===== config.mk =====
export PLATFORM = ihp-sg13g2
export DESIGN_NAME = dmux_stream_n_way
export DESIGN_NICKNAME = d
export VERILOG_FILES = /design/src/rtl/dmux_stream_n_way_pkg.sv /design/src/rtl/dmux_onehot_decode.sv /design/src/rtl/dmux_stream_n_way.sv
export SDC_FILE = /design/constraint.sdc
export NUM_CORES = 1
export LEC_CHECK = 0
export BUFFER_PORTS_ARGS = -buffer_cell sg13g2_buf_2
export CORE_AREA = 20 20 83 86
export CTS_CLUSTER_DIAMETER = 40
export DETAILED_ROUTE_END_ITERATION = 8
export DIE_AREA = 0 0 103 106
export HOLD_SLACK_MARGIN = 0.02
export PLACE_DENSITY = 0.7
export SETUP_SLACK_MARGIN = 0.4
export SYNTH_ARGS = -nofsm -noshare
export SYNTH_HDL_FRONTEND = slang
export SYNTH_HIERARCHICAL = 1
export SYNTH_SLANG_ARGS = --single-unit

===== constraint.sdc =====
create_clock -name clk -period 1.95 [get_ports clk]
set_clock_uncertainty 0.2 [all_clocks]
set_input_delay 0.2925 -clock clk [delete_from_list [all_inputs] [get_ports clk]]
set_output_delay 0.2925 -clock clk [all_outputs]
set_load 0.01 [all_outputs]

===== src/rtl/dmux_stream_n_way_pkg.sv =====
// -----------------------------------------------------------------------------
// dmux_stream_n_way_pkg
//   Shared definitions for the 1-to-N stream demultiplexer:
//     - legal range for the channel count N
//     - sel_width(): select width required for a given N, max(1, clog2(N))
//     - state_e: IDLE (nothing owed) / BUSY (held word still owed somewhere)
// -----------------------------------------------------------------------------
package dmux_stream_n_way_pkg;

    localparam int N_MIN = 2;
    localparam int N_MAX = 32;

    // Select width needed to address n channels; never narrower than one bit.
    function automatic int sel_width(input int n);
        return (n <= 2) ? 1 : $clog2(n);
    endfunction

    typedef enum logic {
        ST_IDLE = 1'b0,
        ST_BUSY = 1'b1
    } state_e;

endpackage


===== src/rtl/dmux_onehot_decode.sv =====
// -----------------------------------------------------------------------------
// dmux_onehot_decode
//   Combinational destination decoder for the stream demultiplexer.
//   Ports:
//     sel      in   SEL_W  destination channel index
//     bcast    in   1      1 = all channels, sel ignored
//     mask     out  N      one-hot of sel, all ones for bcast, zero if invalid
//     invalid  out  1      sel addresses a channel that does not exist (sel >= N)
// -----------------------------------------------------------------------------
module dmux_onehot_decode #(
    parameter int N     = 4,
    parameter int SEL_W = 2
) (
    input  logic [SEL_W-1:0] sel,
    input  logic             bcast,
    output logic [N-1:0]     mask,
    output logic             invalid
);

    logic [N-1:0] onehot;

    // NOTE: every always_comb output gets a default first, so no path leaves it
    // unassigned and no latch is inferred.
    always_comb begin
        onehot = '0;
        for (int i = 0; i < N; i++) begin
            onehot[i] = (sel == SEL_W'(i));
        end
    end

    // An out-of-range sel matches no channel, which is exactly the drop case.
    assign mask    = bcast ? '1 : onehot;
    assign invalid = !bcast && (onehot == '0);

endmodule


===== src/rtl/dmux_stream_n_way.sv =====
// -----------------------------------------------------------------------------
// dmux_stream_n_way
//   Registered 1-to-N stream demultiplexer with valid/ready on every port.
//   One held word is shared by all channels; pend marks which channels are
//   still owed it. Unicast runs at full rate, broadcast waits for every channel.
//   Ports:
//     clk        in   1      rising-edge clock
//     rst        in   1      asynchronous, active-high reset
//     in_data    in   WIDTH  input word
//     in_sel     in   SEL_W  destination channel index
//     in_bcast   in   1      send to all channels, in_sel ignored
//     in_valid   in   1      producer offers a word
//     in_ready   out  1      word is accepted this cycle
//     out_data   out  WIDTH  held word, common to all channels
//     out_valid  out  N      channel i holds a pending word
//     out_ready  in   N      consumer i takes the word this cycle
//     err_cnt    out  ERR_W  saturating count of words dropped for in_sel >= N
// -----------------------------------------------------------------------------
module dmux_stream_n_way
    import dmux_stream_n_way_pkg::*;
#(
    parameter int WIDTH = 8,
    parameter int N     = 4,
    parameter int SEL_W = 2,
    parameter int ERR_W = 8
) (
    input  logic             clk,
    input  logic             rst,
    input  logic [WIDTH-1:0] in_data,
    input  logic [SEL_W-1:0] in_sel,
    input  logic             in_bcast,
    input  logic             in_valid,
    output logic             in_ready,
    output logic [WIDTH-1:0] out_data,
    output logic [N-1:0]     out_valid,
    input  logic [N-1:0]     out_ready,
    output logic [ERR_W-1:0] err_cnt
);

    if (WIDTH < 1 || N < N_MIN || N > N_MAX || SEL_W != sel_width(N)) begin : g_param_check
        $error("dmux_stream_n_way: illegal WIDTH/N/SEL_W combination");
    end

    logic [WIDTH-1:0] hold_data;
    logic [N-1:0]     pend;
    logic [N-1:0]     dec_mask;
    logic             dec_invalid;
    logic             accept;
    state_e           state;

    dmux_onehot_decode #(
        .N     (N),
        .SEL_W (SEL_W)
    ) u_decode (
        .sel     (in_sel),
        .bcast   (in_bcast),
        .mask    (dec_mask),
        .invalid (dec_invalid)
    );

    assign state = (pend == '0) ? ST_IDLE : ST_BUSY;

    // Ready when nothing is owed, or every owed channel drains this cycle.
    // Depends only on pend and out_ready, never on in_valid.
    assign in_ready = (state == ST_IDLE) || ((pend & ~out_ready) == '0);
    assign accept   = in_valid && in_ready;

    assign out_valid = pend;
    assign out_data  = hold_data;

    // NOTE: registered state is written only with non-blocking assignments so
    // every flop samples the values from before the edge.
    always_ff @(posedge clk or posedge rst) begin
        if (rst) begin
            hold_data <= '0;
            pend      <= '0;
            err_cnt   <= '0;
        end else if (accept) begin
            // Accept implies all old pend bits drain now, so the new set
            // simply replaces the old one.
            if (dec_invalid) begin
                pend <= '0;
                if (err_cnt != '1) begin
                    err_cnt <= err_cnt + ERR_W'(1);
                end
            end else begin
                hold_data <= in_data;
                pend      <= dec_mask;
            end
        end else begin
            // Ready on a channel not in pend has no effect.
            pend <= pend & ~out_ready;
        end
    end

endmodule


==> results of run 1 <==
==> power breakdown <==
group	switching, mW	internal, mW	total (mW)
combinational	0.115	0.142	0.257
sequential	0.0511	0.693	0.744
clock	0.0831	0.0510	0.134
==> through the flow <==
step / utilization [%] / instance area (µm²) / hold WS (ns) / power (mW)
2_1_floorplan: - / 1730 / 0.125 / 0.884
3_3_place_gp: 54.7 / 2060 / 0.0858 / 1.01
3_5_place_dp: 54.7 / 2060 / 0.0906 / 1.01
4_1_cts: 55.9 / 2110 / 0.0813 / 1.15
5_1_grt: 56.3 / 2120 / 0.0699 / 1.19
6_report: 56.3 / 2120 / 0.0900 / 1.13
==> sequential cells by signal (all words and copies together) (netlist names) <==
register / count
err_cnt: 8
out_valid: 4
out_data: 8
==> worst max-delay path, stage by stage (launching register included) <==
cell and delay, ns:
dfrbpq_1 0.19, nor2b_1 0.08, or4_2 0.28, inv_2 0.09, buf_2 0.10
==> per-layer routing <==
metal   global-route usage, %  vias up  wire length (µm)
Metal5                      0        -                 0
Metal4                      0        0                20
Metal3                   6.35        4              1270
Metal2                   12.6      317              2080
Metal1                      -      396                 -
==> cells by family (layout without fill, tap and decap cells) <==
family          Yosys count  count (layout)  synth area share [%]
flops                    20              20                  56.8
mux                      14              14                  14.9
simple gates             27              27                  15.6
compound gates           12              12                  7.78
other cells               1               1                 0.421
buf+inv                   9              55                  4.52
==> how the worst min path moves through the flow <==
stage | startpoint | end | slack, ns | cells after the start
after floorplan | out_data[0] | out_data[0] | 0.12 | 1
after global placement | err_cnt[0] | err_cnt[0] | 0.09 | 2
after detailed placement | err_cnt[0] | err_cnt[0] | 0.09 | 2
after CTS | in_data[2] | out_data[2] | 0.08 | 2
after global routing | in_data[1] | out_data[1] | 0.07 | 2
final | in_data[2] | out_data[2] | 0.09 | 2
==> layout by cell type, fill, tap and decap left out, types with 2 or more instances in the layout <==
cell type,n
buf_2,44
a21o_1,7
mux2_1,12
nand4_1,5
buf_1,5
and4_1,2
dfrbpq_1,20
nor2_1,2
nor2b_1,4
and2_1,3
inv_1,4
a21oi_1,2
mux2_2,2
nand2_1,6
o21ai_1,3
==> area by class of cell <==
cell class	instances	area [µm²]
clock buffers	5	45.4
fillers	205	1650
inverters	6	39.9
multi-input cells	53	660
flip-flops and latches	20	980
tie cells	1	7.26
repair buffers	44	390
==> repair_timing <==
action,in CTS,in global routing
setup endpoints to repair,0,2
setup buffers,0,2
gates resized for setup,0,0
hold buffers,0,0
==> metrics.txt, run 1 <==
depth of the CTS H-tree 2; Gate Count Post-Synth 83; initial antenna violation count 0; average cell area after synthesis 20.8 µm²; Skew-Pair Late Insertion Delay 0.20 ns; DRC Markers 0; DR vias/cell 5.56; final hold violation count 0; clock slew at reported path FFs 0.06 ns; post-synthesis sequential area ratio 56.8%; worst-case reg-to-reg path depth 5; worst endpoint required time 1.46 ns; area of the die 10900 µm²; Core ar. 3770 µm²; Die Height 106 µm; Netlist Area Pre-Place 1730 µm²; fin cells 129; Detail Route Antenna Nets 0; I/O pin cnt 39; vias post-DR 717; drt initial violations 32; CP Class register to output pin; share of cells above drive strength 1 38.8%; commonest cells in the netlist dfrbpq_1, mux2_1, a21o_1, nand2_1, nand4_1; clock root cell buf_2; Fmax 699 MHz; crit start category register; grt total ovfl 0; Num CTS Buffers 5; Initial Utilization 45.7%; crit path from out_valid[0]; Pwr Density 535 nW/µm²; RSZ-0062 raised after global routing no; average wire per standard cell 26.2 µm; post-synth top area share 56.8%; clock sinks 20; status completed; Worst setup EP type output pin; Final nets 149; final worst-path cycle share 73.3%; Inserted Diodes 0; count leader, synth dfrbpq_1; critical path capture point in_ready; Cell variety after synth 23; Final WS setup 0.520 ns; routability congestion estimate 0.538; max-slew violations 0; DP Wirelength 2690 µm; Tmin final 1.43 ns; first-pass GRT wire length 5180 µm; tap cells 0; port buffer count 38; Syn Nets 101; Worst Path Arrival 0.94 ns; drt total wl 3380 µm; peak supply drop 2.77 mV; Rel. slew slack 91.2%; FF+latch count, synth 20; drt pass-1 iters 4; Hold Path Class primary input to register; Static Leak 115 nW; top cells by area, synth dfrbpq_1, mux2_1, a21o_1; row cnt 16; R2R Setup Slk 0.62 ns; worst slack, placed 0.367 ns; Placed Cells 122; post-synth top area cell dfrbpq_1; synth warn 4; dominant synthesized flop cell dfrbpq_1; setup violators final 0; Area growth, synth to finish 23.0%; gr usage total 4.50%; largest net degree at the start of global routing 9; Setup TNS Final 0 ns; vias in the first global route 796; CP Max Fanout 7; CTS tree done; max-fanout violation count 0; r2r endpoint out_data[7]; Die X 103 µm; Reg2Reg Launch Point out_valid[0]; slew at the pin closest to its max-slew limit 0.220 ns; clk buf depth 2; maxcap violations 0
(Power assumes the default switching activity.)
==> inputs of run 2 (changes only) <==
==> constraint.sdc (replaced) <==
create_clock -name clk -period 1.4 [get_ports clk]
set_clock_uncertainty 0.2 [all_clocks]
set_input_delay 0.21 -clock clk [delete_from_list [all_inputs] [get_ports clk]]
set_output_delay 0.21 -clock clk [all_outputs]
set_load 0.01 [all_outputs]
==> run 2 against run 1 <==
Against the previous run:
- critical path type unchanged
- core utilization grew 7.3 points
- power is 47% higher
- combinational power grew 72%
==> metrics.txt, run 2 (same netlist as run 1, synthesis figures left out) <==
status completed (unchanged); DRC Markers 0 (unchanged); RSZ-0062 raised after global routing yes (was no); Static Leak 105 nW (was 115 nW); maxcap violations 0 (unchanged); first-pass GRT wire length 5570 µm (was 5180 µm); Fmax 761 MHz; largest net degree at the start of global routing 9 (unchanged); DR vias/cell 5.30 (was 5.56); share of cells above drive strength 1 42.4% (was 38.8%); setup violators final 0 (unchanged); grt total ovfl 0 (unchanged); Final nets 164 (was 149); gr usage total 4.85% (was 4.50%); Detail Route Antenna Nets 0 (unchanged); port buffer count 38 (unchanged); commonest cells after routing, fill and taps aside buf_2, dfrbpq_1, mux2_1 (unchanged); max incr delay on CP 0.27 ns (was 0.28 ns); CP dominant cell by count buf_8; Skew-Pair Late Insertion Delay 0.18 ns (was 0.20 ns); CP Class register to output pin (unchanged); Area growth, synth to finish 38.9% (was 23.0%); Worst setup EP type output pin (unchanged); Hold Buf Count CTS 8 (was 0); final hold violation count 0 (unchanged); Initial Utilization 45.7% (unchanged); Worst Path Arrival 0.90 ns (was 0.94 ns); final worst-path cycle share 93.9%; I/O pin cnt 39 (unchanged); max-slew violations 0 (unchanged); max-fanout violation count 0 (unchanged); Slowest cell on crit path or4_2 (unchanged); Finished Core Util 63.5% (was 56.3%); row cnt 16 (unchanged); Setup TNS Final 0 ns (unchanged); tap cells 0 (unchanged); clock root cell buf_2 (unchanged); CP Cell Sequence nor2b_2, or4_2, buf_8, inv_8, buf_8 (was nor2b_1, or4_2, inv_2, buf_2); Pwr Density 695 nW/µm² (was 535 nW/µm²); clk buf depth 2 (unchanged); Tmin final 1.31 ns; commonest non-fill, non-tap cell in the layout buf_2 (unchanged); DP Wirelength 2790 µm (was 2690 µm); Finished Cell Area 2400 µm² (was 2120 µm²); Num CTS Buffers 5 (unchanged); average wire per standard cell 24.4 µm (was 26.2 µm); Die Height 106 µm (unchanged); crit start category register (unchanged); vias in the first global route 841 (was 796); Rel. slew slack 92.1% (was 91.2%); Metal2 WL 2200 µm (was 2080 µm); initial antenna violation count 0 (unchanged); area of the die 10900 µm² (unchanged); routability congestion estimate 0.524 (was 0.538); slew at the pin closest to its max-slew limit 0.198 ns (was 0.220 ns); Metal4 wire length 47 µm (was 20 µm); Placed Area 2090 µm² (was 2060 µm²); CP Max Fanout 2 (was 7); Hold Path Class primary input to register (unchanged); Die X 103 µm (unchanged); drt pass-1 iters 4 (unchanged); Inserted Diodes 0 (unchanged); Core ar. 3770 µm² (unchanged); clock slew at reported path FFs 0.06 ns (about the same); peak supply drop 2.90 mV (was 2.77 mV); clock sinks 20 (unchanged); Metal3 Wirelength 1260 µm (was 1270 µm); worst endpoint required time 0.99 ns (was 1.46 ns); drt total wl 3510 µm (was 3380 µm); vias post-DR 763 (was 717); CTS tree done (unchanged); drt initial violations 26 (was 32); depth of the CTS H-tree 2 (unchanged)
[run 2: cell count changes in the layout (fill, tap and decap cells not counted)]
| cell | before | now |
|---|---|---|
| dlygate4sd3_1 | 0 | 8 |
| buf_2 | 44 | 46 |
| buf_8 | 0 | 4 |
| buf_1 | 5 | 6 |
| nor2b_2 | 0 | 2 |
| inv_8 | 0 | 1 |
| inv_2 | 1 | 0 |
| dfrbpq_2 | 0 | 3 |
| dfrbpq_1 | 20 | 17 |
| nor2b_1 | 4 | 2 |
[run 2: final timing paths]
path                              start      endpoint  slack, ns  cells after the start
max                        out_valid[3]      in_ready       0.09                      5
min                        out_ready[1]  out_valid[1]       0.02                      3
max reg2reg                out_valid[3]   out_data[5]       0.10                      5
min reg2reg                 out_data[2]   out_data[2]       0.13                      1
max in group asynchronous           rst  out_valid[1]       0.62                      3
min in group asynchronous           rst    err_cnt[6]       0.19                      2
[run 2: layer usage]
layer   vias up  track usage [%]  part of all wire [%]
Metal2      325             14.2                    63
Metal1      429                -                     -
Metal3        7             6.42                    36
Metal4        2                0                   1.3
Metal5        -                0                  0.14
[run 2: stage by stage]
| step | hold WS (ns) | total power [mW] | cells | setup slack, ns |
|---|---|---|---|---|
| finish | 0.0197 | 1.66 | 144 | 0.0856 |
| floorplan | 0.125 | 1.23 | 83 | 0.127 |
| global route | 0.0109 | 1.75 | 144 | 0.0161 |
| global placement | 0.108 | 1.41 | 125 | 0.0848 |
| detailed placement | 0.110 | 1.42 | 125 | 0.0294 |
| CTS | 0.00109 | 1.65 | 143 | 0.0730 |
[run 2: worst max-delay path, delay by kind of cell (launching register included)]
| family | cells | cell delay, ns |
|---|---|---|
| buffers and inverters | 3 | 0.18 |
| and+or+nand+nor | 2 | 0.36 |
| DFF | 1 | 0.19 |
[run 2: repair_timing]
item,4_1_cts,5_1_grt
setup buffers,5,1
setup endpoints to repair,14,15
endpoints found under the hold margin,12,3
cloned,0,0
pin swaps,1,3
gates resized for setup,12,5
[run 2: power by group]
part | switching, mW | total [mW] | internal [mW]
combinational | 0.178 | 0.442 | 0.264
sequential | 0.0717 | 1.04 | 0.969
clock | 0.111 | 0.182 | 0.0710
[run 2: area by class of cell]
| cell class | count | area, µm² |
|---|---|---|
| clock buffers | 5 | 45.4 |
| fillers | 184 | 1380 |
| inverters | 6 | 50.8 |
| multi-input cells | 53 | 668 |
| flip-flops and latches | 20 | 985 |
| tie cells | 1 | 7.26 |
| repair buffers | 59 | 640 |
